==> config.mk <==
export PLATFORM = ihp-sg13g2
export DESIGN_NAME = fetch_ctrl_flat
export DESIGN_NICKNAME = d
export VERILOG_FILES = /design/src/rtl/fetch_ctrl_if.sv /design/src/rtl/fetch_ctrl.sv /design/src/flat_wrapper.sv
export SDC_FILE = /design/constraint.sdc
export NUM_CORES = 1
export LEC_CHECK = 0
export ABC_AREA = 1
export BUFFER_PORTS_ARGS = -buffer_cell sg13g2_buf_2
export CAP_MARGIN = 20
export CORE_UTILIZATION = 46
export DETAILED_ROUTE_END_ITERATION = 7
export PLACE_DENSITY_LB_ADDON = 0.2
export SLEW_MARGIN = 20
export SYNTH_ARGS = -nofsm -noshare
export SYNTH_HDL_FRONTEND = slang
export SYNTH_SLANG_ARGS = --single-unit
==> constraint.sdc <==
create_clock -name clk -period 1.9 [get_ports clk]
set_clock_uncertainty 0.05 [all_clocks]
set_input_delay 0.095 -clock clk [delete_from_list [all_inputs] [get_ports clk]]
set_output_delay 0.095 -clock clk [all_outputs]
set_load 0.1 [all_outputs]
==> src/rtl/fetch_ctrl_if.sv <==
// Fetch-side signal bundle: instruction-memory request/done handshake plus the decode interface.
// master = fetch_ctrl, slave = memory/decode environment.
interface fetch_ctrl_if;
  logic [15:0] imem_addr;
  logic        imem_rd;
  logic        imem_done;
  logic [15:0] imem_data;
  logic        stall_in;
  logic        redirect;
  logic [15:0] redirect_pc;
  logic        halt;
  logic        trap;
  logic        rti;
  logic [15:0] trap_epc;
  logic [15:0] instr;
  logic        instr_valid;
  logic [15:0] instr_pc;
  logic [15:0] instr_pc2;
  logic        halted;
  logic [15:0] epc;

  modport master (
    output imem_addr, imem_rd, instr, instr_valid, instr_pc, instr_pc2, halted, epc,
    input  imem_done, imem_data, stall_in, redirect, redirect_pc, halt, trap, rti, trap_epc
  );

  modport slave (
    input  imem_addr, imem_rd, instr, instr_valid, instr_pc, instr_pc2, halted, epc,
    output imem_done, imem_data, stall_in, redirect, redirect_pc, halt, trap, rti, trap_epc
  );
endinterface

==> src/rtl/fetch_ctrl.sv <==
// Instruction-fetch sequencer: PC register, request/done memory handshake, one-entry decode buffer.
// Optional trap entry/return is enabled by defining FETCH_TRAP_EN.
module fetch_ctrl #(
  parameter logic [15:0] RESET_PC = 16'h0000,
  parameter logic [15:0] TRAP_VEC = 16'h0002
) (
  input logic          clk,
  input logic          rst,
  fetch_ctrl_if.master bus
);

  typedef enum logic [1:0] {StRun, StWait, StDrain, StHalted} state_e;

  state_e      state_q, state_d;
  logic [15:0] pc_q, pc_d;
  logic [15:0] tgt_q, tgt_d;
  logic        tgt_pend_q, tgt_pend_d;
  logic [15:0] instr_q, instr_d;
  logic [15:0] instr_pc_q, instr_pc_d;
  logic [15:0] instr_pc2_q, instr_pc2_d;
  logic        instr_valid_q, instr_valid_d;
  logic        halt_pend_q, halt_pend_d;

  logic        redir;
  logic [15:0] redir_pc;
  logic        halt_pend;
  logic        can_issue;
  logic        rd;
  logic        capture;
  logic        active;
  logic        in_flight;
  logic [15:0] pc_inc;

  assign pc_inc    = pc_q + 16'd2;
  assign halt_pend = halt_pend_q | bus.halt;
  assign can_issue = !instr_valid_q || !bus.stall_in;
  assign active    = (state_q != StHalted);
  assign in_flight = (state_q == StWait) || (state_q == StDrain);

`ifdef FETCH_TRAP_EN
  logic [15:0] epc_q, epc_d;

  always_comb begin
    redir = bus.trap | bus.rti | bus.redirect;
    if (bus.trap) begin
      redir_pc = TRAP_VEC;
    end else if (bus.rti) begin
      redir_pc = epc_q;
    end else begin
      redir_pc = bus.redirect_pc;
    end
    epc_d = epc_q;
    if (active && bus.trap) begin
      epc_d = bus.trap_epc;
    end
  end

  always_ff @(posedge clk or posedge rst) begin
    if (rst) begin
      epc_q <= 16'h0000;
    end else begin
      epc_q <= epc_d;
    end
  end

  assign bus.epc = epc_q;
`else
  logic unused_trap;
  assign unused_trap = ^{bus.trap, bus.rti, bus.trap_epc, TRAP_VEC};
  assign redir       = bus.redirect;
  assign redir_pc    = bus.redirect_pc;
  assign bus.epc     = 16'h0000;
`endif

  // Sequencing: decides the request strobe and whether this cycle's completion is kept.
  always_comb begin
    state_d = state_q;
    rd      = 1'b0;
    capture = 1'b0;
    case (state_q)
      StRun: begin
        rd = can_issue && !redir && !halt_pend;
        if (halt_pend) begin
          state_d = StHalted;
        end else if (rd) begin
          if (bus.imem_done) begin
            capture = 1'b1;
          end else begin
            state_d = StWait;
          end
        end
      end
      StWait: begin
        rd = 1'b1;
        if (bus.imem_done) begin
          state_d = halt_pend ? StHalted : StRun;
          capture = !redir && !halt_pend;
        end else if (redir || halt_pend) begin
          state_d = StDrain;
        end
      end
      StDrain: begin
        rd = 1'b1;
        if (bus.imem_done) begin
          state_d = halt_pend ? StHalted : StRun;
        end
      end
      StHalted: begin
        state_d = StHalted;
      end
      default: begin
        state_d = StRun;
      end
    endcase
  end

  always_comb begin
    pc_d          = pc_q;
    tgt_d         = tgt_q;
    tgt_pend_d    = tgt_pend_q;
    instr_d       = instr_q;
    instr_pc_d    = instr_pc_q;
    instr_pc2_d   = instr_pc2_q;
    instr_valid_d = instr_valid_q;
    halt_pend_d   = halt_pend_q | bus.halt;

    if (capture) begin
      instr_d       = bus.imem_data;
      instr_pc_d    = pc_q;
      instr_pc2_d   = pc_inc;
      instr_valid_d = 1'b1;
      pc_d          = pc_inc;
    end else if (instr_valid_q && !bus.stall_in) begin
      instr_valid_d = 1'b0;
    end

    // imem_addr must stay on the outstanding request, so a redirect that lands
    // mid-request is parked in tgt_q and applied when the request completes.
    if (active && redir) begin
      instr_valid_d = 1'b0;
      if (in_flight && !bus.imem_done) begin
        tgt_d      = redir_pc;
        tgt_pend_d = 1'b1;
      end else begin
        pc_d       = redir_pc;
        tgt_pend_d = 1'b0;
      end
    end else if (in_flight && bus.imem_done && tgt_pend_q) begin
      pc_d       = tgt_q;
      tgt_pend_d = 1'b0;
    end

    if (halt_pend || (state_d == StHalted)) begin
      instr_valid_d = 1'b0;
    end
  end

  always_ff @(posedge clk or posedge rst) begin
    if (rst) begin
      state_q       <= StRun;
      pc_q          <= RESET_PC;
      tgt_q         <= RESET_PC;
      tgt_pend_q    <= 1'b0;
      instr_q       <= 16'h0800;
      instr_pc_q    <= 16'h0000;
      instr_pc2_q   <= 16'h0000;
      instr_valid_q <= 1'b0;
      halt_pend_q   <= 1'b0;
    end else begin
      state_q       <= state_d;
      pc_q          <= pc_d;
      tgt_q         <= tgt_d;
      tgt_pend_q    <= tgt_pend_d;
      instr_q       <= instr_d;
      instr_pc_q    <= instr_pc_d;
      instr_pc2_q   <= instr_pc2_d;
      instr_valid_q <= instr_valid_d;
      halt_pend_q   <= halt_pend_d;
    end
  end

  assign bus.imem_addr   = pc_q;
  assign bus.imem_rd     = rd && !rst;
  assign bus.instr       = instr_q;
  assign bus.instr_valid = instr_valid_q;
  assign bus.instr_pc    = instr_pc_q;
  assign bus.instr_pc2   = instr_pc2_q;
  assign bus.halted      = (state_q == StHalted);

endmodule

==> src/flat_wrapper.sv <==
// flat-port wrapper written by rule: the top's interface ports become plain ports
module fetch_ctrl_flat 
#(
  parameter logic [15:0] RESET_PC = 16'h0000,
  parameter logic [15:0] TRAP_VEC = 16'h0002
)
  (clk, rst, bus_imem_addr, bus_imem_rd, bus_instr, bus_instr_valid, bus_instr_pc, bus_instr_pc2, bus_halted, bus_epc, bus_imem_done, bus_imem_data, bus_stall_in, bus_redirect, bus_redirect_pc, bus_halt, bus_trap, bus_rti, bus_trap_epc);
  fetch_ctrl_if bus_i ();
  input logic clk;
  input logic rst;
  output wire logic [$bits(bus_i.imem_addr)-1:0] bus_imem_addr;
  output wire logic [$bits(bus_i.imem_rd)-1:0] bus_imem_rd;
  output wire logic [$bits(bus_i.instr)-1:0] bus_instr;
  output wire logic [$bits(bus_i.instr_valid)-1:0] bus_instr_valid;
  output wire logic [$bits(bus_i.instr_pc)-1:0] bus_instr_pc;
  output wire logic [$bits(bus_i.instr_pc2)-1:0] bus_instr_pc2;
  output wire logic [$bits(bus_i.halted)-1:0] bus_halted;
  output wire logic [$bits(bus_i.epc)-1:0] bus_epc;
  input wire logic [$bits(bus_i.imem_done)-1:0] bus_imem_done;
  input wire logic [$bits(bus_i.imem_data)-1:0] bus_imem_data;
  input wire logic [$bits(bus_i.stall_in)-1:0] bus_stall_in;
  input wire logic [$bits(bus_i.redirect)-1:0] bus_redirect;
  input wire logic [$bits(bus_i.redirect_pc)-1:0] bus_redirect_pc;
  input wire logic [$bits(bus_i.halt)-1:0] bus_halt;
  input wire logic [$bits(bus_i.trap)-1:0] bus_trap;
  input wire logic [$bits(bus_i.rti)-1:0] bus_rti;
  input wire logic [$bits(bus_i.trap_epc)-1:0] bus_trap_epc;
  assign bus_imem_addr = bus_i.imem_addr;
  assign bus_imem_rd = bus_i.imem_rd;
  assign bus_instr = bus_i.instr;
  assign bus_instr_valid = bus_i.instr_valid;
  assign bus_instr_pc = bus_i.instr_pc;
  assign bus_instr_pc2 = bus_i.instr_pc2;
  assign bus_halted = bus_i.halted;
  assign bus_epc = bus_i.epc;
  assign bus_i.imem_done = bus_imem_done;
  assign bus_i.imem_data = bus_imem_data;
  assign bus_i.stall_in = bus_stall_in;
  assign bus_i.redirect = bus_redirect;
  assign bus_i.redirect_pc = bus_redirect_pc;
  assign bus_i.halt = bus_halt;
  assign bus_i.trap = bus_trap;
  assign bus_i.rti = bus_rti;
  assign bus_i.trap_epc = bus_trap_epc;
  fetch_ctrl #(.RESET_PC(RESET_PC), .TRAP_VEC(TRAP_VEC)) u_core (.clk(clk), .rst(rst), .bus(bus_i));
endmodule
# --- Word-level counts from Yosys, hierarchy flattened ---
# Index checks and enable logic that the tools add are counted.
word_totals:
  inputBits: 56
  ramBits: 0
  latchBits: 0
  romBits: 0
  reg_bits: 85
  elab_cells: 65
  memories: 0
op_classes:
  n_div: 0
  eq_ne: 5
  reduce_logical: 24
  n_addsub: 1
  multipliers: 0
  bitwise: 1
  order_cmp: 0
  n_mux: 25
  n_shift: 0
op_table:
  columns: ["op", "n"]
  rows:
  - ["16-bit 2-to-1 mux", 4]
  - ["16-bit by 2-bit adder with 16-bit output, second input constant", 1]
  - ["2-bit 2-to-1 mux", 7]
  - ["1-bit 2-to-1 mux", 11]
  - ["1-bit logical AND", 9]
  - ["2-bit one-hot mux with 4 select lines", 1]
  - ["2-bit == test, second input constant", 3]
  - ["1-bit logical NOT", 6]
  - ["1-bit logical OR", 4]
  - ["1-bit one-hot mux with 2 select lines", 2]
  - ["4-bit nonzero test", 1]
  - ["2-bit by 1-bit == test with 1-bit output, second input constant", 1]
  - ["2-bit logical NOT", 1]
  - ["2-bit != test, second input constant", 1]
  - ["2-bit AND reduction", 1]
  - ["2-bit nonzero test", 1]
  - ["2-bit OR reduction", 1]
  - ["1-bit OR", 1]

# --- Logic depth before layout (Yosys ltp) ---
# Gate-level depths: netlist of the first run.
depth:
  depth_word: 10
  ltp_mapped: 11

# --- Worst setup path after synthesis of the first run ---
# Ideal clock, no wire load.
synth_timing:
  kind: "register to register"
  startpoint: "reg u_core.pc_q[2] (netlist: u_core.bus.imem_addr[2])"
  endpoint: "reg u_core.instr_pc2_q[15] (netlist: u_core.bus.instr_pc2[15])"
  slack_ns: 0.093
  stages_incl_launch_ff: 11
  required_time_ns: 1.731
  setup_time_ns: 0.119
  arrival_time_ns: 1.638
  cell_sequence: "dfrbpq_1 > nand2_2 > nor3_2 > nand4_1 > nor3_2 > nand3_1 > nor3_2 > nand2_1 > nand2_1 > nand3_1 > nor2b_1"
synth_via:
  elab_chain_cells: 1
synth_lines:
  columns: ["item", "line", "text"]
  rows:
  - ["start: declaration", "fetch_ctrl.sv:15", "logic [15:0] pc_q, pc_d;"]
  - ["start signal: assignment", "fetch_ctrl.sv:171", "pc_q <= pc_d;"]
  - ["16-bit by 2-bit adder with 16-bit output", "fetch_ctrl.sv:34", "assign pc_inc = pc_q + 16'd2;"]
  - ["end signal: assignment", "fetch_ctrl.sv:176", "instr_pc2_q <= instr_pc2_d;"]
  - ["end: declaration", "fetch_ctrl.sv:20", "logic [15:0] instr_pc2_q, instr_pc2_d;"]
# Every way passes these cells.
# A chain may end at the register's enable or synchronous reset.

# --- Final worst setup path of the first run ---
layout_timing:
  startpoint: "reg u_core.pc_q[1] (netlist: u_core.bus.imem_addr[1])"
  endpoint: "reg u_core.pc_q[15] (netlist: u_core.bus.imem_addr[15])"
layout_via:
  elab_chain_cells: 4
  word_cells_on_any_way: 5
  classes_between: "add/sub (1); mux (4)"
layout_lines:
  columns: ["item", "line", "text"]
  rows:
  - ["16-bit by 2-bit adder with 16-bit output *", "fetch_ctrl.sv:34", null]
  - ["16-bit 2-to-1 mux *", "fetch_ctrl.sv:127", "if (capture) begin"]
  - ["16-bit 2-to-1 mux, on equally long branches", "fetch_ctrl.sv:148, fetch_ctrl.sv:141", null]
  - ["16-bit 2-to-1 mux *", "fetch_ctrl.sv:139", "if (active && redir) begin"]
  - ["via u_core.pc_d[15]", "fetch_ctrl.sv:15", null]
# Mark *: on every way through the listed nets, which the timed path passes. The rest lies on a longest branch.

==> impl_metrics.env, run 1 <==
export IMPL_failed_checks="fanout limit"
export IMPL_vias_per_cell=5.449
export IMPL_layout_drive_gt1_share_pct=21.93
export IMPL_synth_cells=387
export IMPL_worstMarginPinSlew_ns=0.3010
export IMPL_pwr_share_clk_pct=27.8
export IMPL_intPower_mw=3.161
export IMPL_ys_warn_count=1
export IMPL_critical_path_class="reg2reg"
export IMPL_synth_compound_area_share_pct=11.91
export IMPL_hpwl_um=10580
export IMPL_cp_data_arrival_time_ns=1.81
export IMPL_metal2_usage_pct=18.13
export IMPL_place_ws_ns=0.3106
export IMPL_swShare_pct=20.59
export IMPL_worstSetupStartpointType="register"
export IMPL_cts_setup_buffers=0
export IMPL_final_core_util_pct=63.02
export IMPL_worstHoldPathType="in2async"
export IMPL_drt_initial_drc_count=126
export IMPL_gp_congestion=0.5033
export IMPL_setup_tns_ns=0
export IMPL_htree_num_levels=4
export IMPL_fin_cells=579
export IMPL_fp_dieH_um=156.5
export IMPL_rsz0062_at_grt="false"
export IMPL_synth_area_leaders="dfrbpq_1, mux2_1, nand2_1, o21ai_1, inv_1"
export IMPL_grt_max_degree=17
export IMPL_syn_cell_area_sq_um=6793
export IMPL_seq_area_sq_um=4115
export IMPL_hold_viol=0
export IMPL_setup_viol=0
export IMPL_synthDistinctLibCells=22
export IMPL_worstPathMaxFanout=4
export IMPL_endpoint_kind="register"
export IMPL_cts_sinks=84
export IMPL_tap_cells=0
export IMPL_tritoncts="done"
export IMPL_critical_path_max_stage_delay_ns=0.22
export IMPL_critical_path_cell_chain="nand2_2 > nor3_2 > nand4_1 > nor3_2 > nand3_1 > nor3_2 > nand2_1 > nand2_1 > nand3_1 > nand2_1 > nand2_1"
export IMPL_path_common_cell="nand2_1"
export IMPL_wl_per_cell_um=23.50
export IMPL_pin_count=139
export IMPL_irDropWorstVdd_mv=5.191
export IMPL_seqPwrFrac_pct=60.6
export IMPL_insertion_delay_ns=0.33
export IMPL_synth_seq_area_share_pct=60.58
export IMPL_synth_top_cell_area_share_pct=60.58
export IMPL_gr_usage_metal4_pct=0
export IMPL_syn_area_per_cell_sq_um=17.55
export IMPL_multi_input_area_sq_um=2085
export IMPL_power_density_nw_per_um2=445.7
export IMPL_die_w_um=156.5
export IMPL_p_leak_nw=387.7
export IMPL_antenna_left=0
export IMPL_min_period_ns=1.641
export IMPL_initial_core_util_pct=47.93
export IMPL_diodes=0
export IMPL_cts_made_buffers=17
export IMPL_nNetsFinal=625
export IMPL_comb_power_share_pct=11.7
export IMPL_timing_hold_ws_ns=0.06236
export IMPL_antenna_found_initial=0
export IMPL_grt_usage_pct=7.699
export IMPL_synth_mux_area_share_pct=5.609
export IMPL_yosys_area_share_simple_pct=12.74
export IMPL_relSlewSlack_pct=88.00
export IMPL_grt_pass1_vias=3474
export IMPL_grt_pass1_wl_um=21640
export IMPL_synth_comb_area_leader="simple AND/OR/NAND/NOR gates"
export IMPL_worst_slack_ns=0.2594
export IMPL_num_vias=3155
export IMPL_required_ns=2.06
export IMPL_overflow=0
export IMPL_first_pass_iters=4
export IMPL_drv_fanout=1
export IMPL_synth_xor_area_share_pct=0.4274
export IMPL_port_buffers=104
export IMPL_ys_seq_elements=84
export IMPL_num_fill_cells=723
export IMPL_cts_clk_slew_worst_paths_ns=0.04
export IMPL_clockBufferDepth=2
export IMPL_grt_busiest_layer="Metal2"
export IMPL_die_area_sq_um=24500
export IMPL_switching_power_mw=0.8197
export IMPL_max_freq_mhz=609.5
export IMPL_drt_wl_total_um=13610
export IMPL_synth_top_area_cell="dfrbpq_1"
export IMPL_row_count=31
export IMPL_maxCapViolations=0
export IMPL_period_share_pct=86.35
export IMPL_critPathSlowestCell="dfrbpq_1"
export IMPL_drc=0
export IMPL_drv_slew=0
export IMPL_area_growth_pct=31.49
export IMPL_place_inst=514
export IMPL_status="complete, but fails checks"
export IMPL_coreArea_sq_um=14170
export IMPL_clockRootBuffer="buf_4"
export IMPL_use_metal3_pct=13.17
worst paths after layout:
check                                                       to                                start  cells after the start  slack (ns)
hold / removal               u_core.bus.imem_addr[9]$_DFF_PP0_                                  rst                      2        0.06
hold reg to reg            u_core.bus.instr_pc[11]$_DFFE_PP0P_  u_core.bus.instr_pc[11]$_DFFE_PP0P_                      2        0.24
max in group asynchronous  u_core.bus.instr_pc[13]$_DFFE_PP0P_                                  rst                      4        1.18
setup reg to reg            u_core.bus.imem_addr[15]$_DFF_PP0_    u_core.bus.imem_addr[1]$_DFF_PP0_                     11        0.26
min in group clk              u_core.bus.instr[11]$_DFFE_PP1P_                    bus_imem_data[11]                      3        0.23
setup / recovery            u_core.bus.imem_addr[15]$_DFF_PP0_    u_core.bus.imem_addr[1]$_DFF_PP0_                     11        0.26
placed cells by master, fill, tap and decap left out:
cell | netlist | routed
buf_8 | 1 | 16
tielo | 1 | 16
dfrbpq_1 | 84 | 84
dlygate4sd3_1 | 0 | 36
nand2_2 | 1 | 1
a22oi_1 | 3 | 3
o21ai_1 | 35 | 35
a21oi_1 | 23 | 23
nand2_1 | 44 | 44
nand4_1 | 3 | 3
a21o_1 | 6 | 6
xnor2_1 | 2 | 2
nor3_2 | 3 | 3
buf_2 | 0 | 104
mux2_1 | 21 | 21
a221oi_1 | 12 | 12
nand3_1 | 13 | 13
buf_4 | 0 | 1
inv_1 | 56 | 68
nor2_1 | 35 | 35
nor3_1 | 8 | 8
inv_2 | 1 | 1
inv_4 | 1 | 1
buf_1 | 33 | 42
nor2b_1 | 1 | 1
cell type report:
type                    instances  share of cell area (%)
flip-flops and latches         84                   46.07
multi-input cells             210                   23.34
repair buffers                182                   20.56
clock buffers                  17                   4.388
inverters                      58                   3.616
tie cells                      16                   1.300
clock inverters                12                  0.7313
layer usage:
layer	vias up	wire length, um	share of wire (%)
Metal1	1677	-	-
Metal2	1452	6923	51
Metal3	26	6572	48
Metal4	0	112	0.82
Metal5	-	0	0
per-stage QoR:
step | total power [mW] | cell area [sq um]
after floorplan | 2.763 | 6902
after global placement | 2.848 | 7887
final | 3.982 | 8932
after CTS | 4.011 | 8932
after detailed placement | 2.852 | 7887
after global routing | 4.114 | 8932
kinds of logic after synthesis:
logic type	after synthesis
xor+xnor	2
buf+inv	92
flops	84
simple gates	108
mux	21
other cells	1
compound gates	79
worst max-delay path, delay by kind of cell (launching register included):
family	cells	cell delay (ns)
and+or+nand+nor	11	1.25
DFF	1	0.22
flip-flops by register name (all words and copies together) (netlist names):
register,count
u_core.tgt_q,16
u_core.halt_pend_q,1
u_core.bus.instr_pc2,16
u_core.tgt_pend_q,1
u_core.state_q,2
u_core.bus.instr_valid,1
u_core.bus.instr_pc,15
u_core.bus.imem_addr,16
u_core.bus.instr,16
power by group through the flow:
stage / clock network, mW / logic (mW) / registers [mW]
after CTS: 1.14 / 0.464 / 2.41
after detailed placement: 0 / 0.418 / 2.43
after global placement: 0 / 0.415 / 2.43
final: 1.11 / 0.464 / 2.41
after floorplan: 0 / 0.149 / 2.61
after global routing: 1.21 / 0.487 / 2.41
Yosys cell counts (all sizes together):
cell	count
dfrbpq	84
inv	58
nand2	45
nor2	35
o21ai	35
buf	34
a21oi	23
mux2	21
nand3	13
a221oi	12
nor3	11
a21o	6
a22oi	3
nand4	3
xnor2	2
nor2b	1
tielo	1
what timing repair did:
item / CTS / global route
endpoints found under the hold margin: 52 / 0
hold buffers: 36 / 0
resized for setup: 0 / 0
No activity file was read; power rests on OpenSTA's default activity.
==> run 2: changes to the inputs <==
--- a/config.mk
+++ b/config.mk
@@ -8,7 +8,8 @@
 export ABC_AREA = 1
 export BUFFER_PORTS_ARGS = -buffer_cell sg13g2_buf_2
 export CAP_MARGIN = 20
-export CORE_UTILIZATION = 46
+export CORE_UTILIZATION = 47
+export CTS_BUF_LIST = sg13g2_buf_2
 export DETAILED_ROUTE_END_ITERATION = 7
 export PLACE_DENSITY_LB_ADDON = 0.2
 export SLEW_MARGIN = 20
==> run 2 against run 1 <==
  * The flow still finishes with violations (fanout limit)
  * Die area shrank 1.7%
  * Final cell count fell by 0.69%
  * Non-clock buffer count fell by 4
  * Count of clock-buffer cells in the layout stayed put
  * Clock power decreased by 50%
  * Largest cell class unchanged
  * Largest power group unchanged
==> impl_metrics.env, run 2 (same netlist as run 1, synthesis figures left out) <==
export IMPL_clockRootBuffer="buf_2"
export IMPL_min_period_ns=1.614
export IMPL_rsz0062_at_grt="false"
export IMPL_required_ns=2.04
export IMPL_coreArea_sq_um=14010
export IMPL_first_pass_iters=4
export IMPL_num_vias=3081
export IMPL_htree_num_levels=4
export IMPL_critical_path_max_stage_delay_ns=0.36
export IMPL_status="complete, but fails checks"
export IMPL_grt_max_degree=17
export IMPL_insertion_delay_ns=0.33
export IMPL_drt_initial_drc_count=133
export IMPL_worstHoldPathType="in2async"
export IMPL_tap_cells=0
export IMPL_pin_count=139
export IMPL_cp_data_arrival_time_ns=1.75
export IMPL_row_count=31
export IMPL_place_ws_ns=0.3096
export IMPL_p_leak_nw=392.1
export IMPL_critPathSlowestCell="dlygate4sd3_1"
export IMPL_critical_path_class="in2reg"
export IMPL_drc=0
export IMPL_drv_slew=0
export IMPL_worst_slack_ns=0.2862
export IMPL_maxCapViolations=0
export IMPL_antenna_found_initial=0
export IMPL_relSlewSlack_pct=90.26
export IMPL_tritoncts="done"
export IMPL_antenna_left=0
export IMPL_wl_per_cell_um=23.29
export IMPL_max_freq_mhz=619.7
export IMPL_fp_dieH_um=155.2
export IMPL_period_share_pct=84.94
export IMPL_power_density_nw_per_um2=394.1
export IMPL_gp_congestion=0.5077
export IMPL_hold_viol=0
export IMPL_cts_made_buffers=17
export IMPL_layout_drive_gt1_share_pct=22.26
export IMPL_diodes=0
export IMPL_drv_fanout=1
export IMPL_area_growth_pct=27.59
export IMPL_die_w_um=155.2
export IMPL_ctsHoldBuffers=35
export IMPL_worstPathMaxFanout=8
export IMPL_irDropWorstVdd_mv=4.799
export IMPL_cts_setup_buffers=0
export IMPL_grt_pass1_vias=3278
export IMPL_failed_checks="fanout limit"
export IMPL_initial_core_util_pct=48.50
export IMPL_final_common_cell="buf_2"
export IMPL_critical_path_cell_chain="dlygate4sd3_1 > buf_2 > nor2_1 > nand2_1 > a21oi_1 > nand2_1 > buf_1 > buf_1 > buf_1 > nor3_1 > nor3_1 > a221oi_1"
export IMPL_nNetsFinal=621
export IMPL_cp_top_family="buffers and inverters"
export IMPL_worstSetupStartpointType="primary input"
export IMPL_die_area_sq_um=24090
export IMPL_setup_tns_ns=0
export IMPL_path_common_cell="buf_1"
export IMPL_clockBufferDepth=2
export IMPL_endpoint_kind="register"
export IMPL_path_buf_inv=5
export IMPL_hpwl_um=10600
export IMPL_grt_usage_pct=7.813
export IMPL_vias_per_cell=5.358
export IMPL_overflow=0
export IMPL_cts_clk_slew_worst_paths_ns=0.07
export IMPL_cts_resized=0
export IMPL_port_buffers=104
export IMPL_cts_sinks=84
export IMPL_final_cell_mix="buf_2, dfrbpq_1, inv_1"
export IMPL_worstMarginPinSlew_ns=0.2443
export IMPL_drt_wl_total_um=13390
export IMPL_grt_pass1_wl_um=21240
export IMPL_setup_viol=0
==> run 2: per-layer routing <==
layer | global-route usage (%) | vias up | wire [um]
Metal1 | - | 1666 | -
Metal2 | 19.45 | 1383 | 7019
Metal3 | 12.57 | 32 | 6191
Metal4 | 0 | 0 | 178
Metal5 | 0 | - | 0
==> run 2: cell type report <==
class,instances,area (sq um)
clock buffer,17,154.2
clock inverter,12,65.32
fill,705,5338
inverter,58,323.0
multi-input combinational,210,2085
sequential,84,4115
tie,16,116.1
timing repair buffer,178,1809
==> run 2: where the power goes <==
group / internal (mW) / switching [mW] / total, mW
Clock: 0.193 / 0.367 / 0.560
Combinational: 0.120 / 0.343 / 0.463
Sequential: 2.37 / 0.0236 / 2.39
Total: 2.68 / 0.733 / 3.42
==> run 2: path summary, 6_finish.rpt <==
check	startpoint	endpoint	slack (ns)	cells after the start
setup / recovery	bus_halt	u_core.bus.imem_addr[3]$_DFF_PP0_	0.29	12
hold reg to reg	u_core.bus.instr_pc[6]$_DFFE_PP0P_	u_core.bus.instr_pc[6]$_DFFE_PP0P_	0.25	2
hold / removal	rst	u_core.bus.instr_pc[8]$_DFFE_PP0P_	0.06	2
setup reg to reg	u_core.bus.imem_addr[1]$_DFF_PP0_	u_core.bus.imem_addr[14]$_DFF_PP0_	0.29	9
max in group asynchronous	rst	u_core.bus.instr[11]$_DFFE_PP1P_	1.21	4
min in group clk	bus_imem_data[11]	u_core.bus.instr[11]$_DFFE_PP1P_	0.23	3
==> run 2: per-stage QoR <==
| stage | instances | hold WS (ns) | utilization (%) | area, sq um | total power [mW] |
|---|---|---|---|---|---|
| floorplan | 402 | 0.1265 | - | 6902 | 2.763 |
| global placement | 510 | 0.1860 | 56.12 | 7860 | 2.847 |
| detailed placement | 510 | 0.2056 | 56.12 | 7860 | 2.852 |
| CTS | 574 | 0.006814 | 61.77 | 8651 | 3.434 |
| global route | 575 | 0.02577 | 61.89 | 8667 | 3.529 |
| finish | 575 | 0.06133 | 61.89 | 8667 | 3.416 |
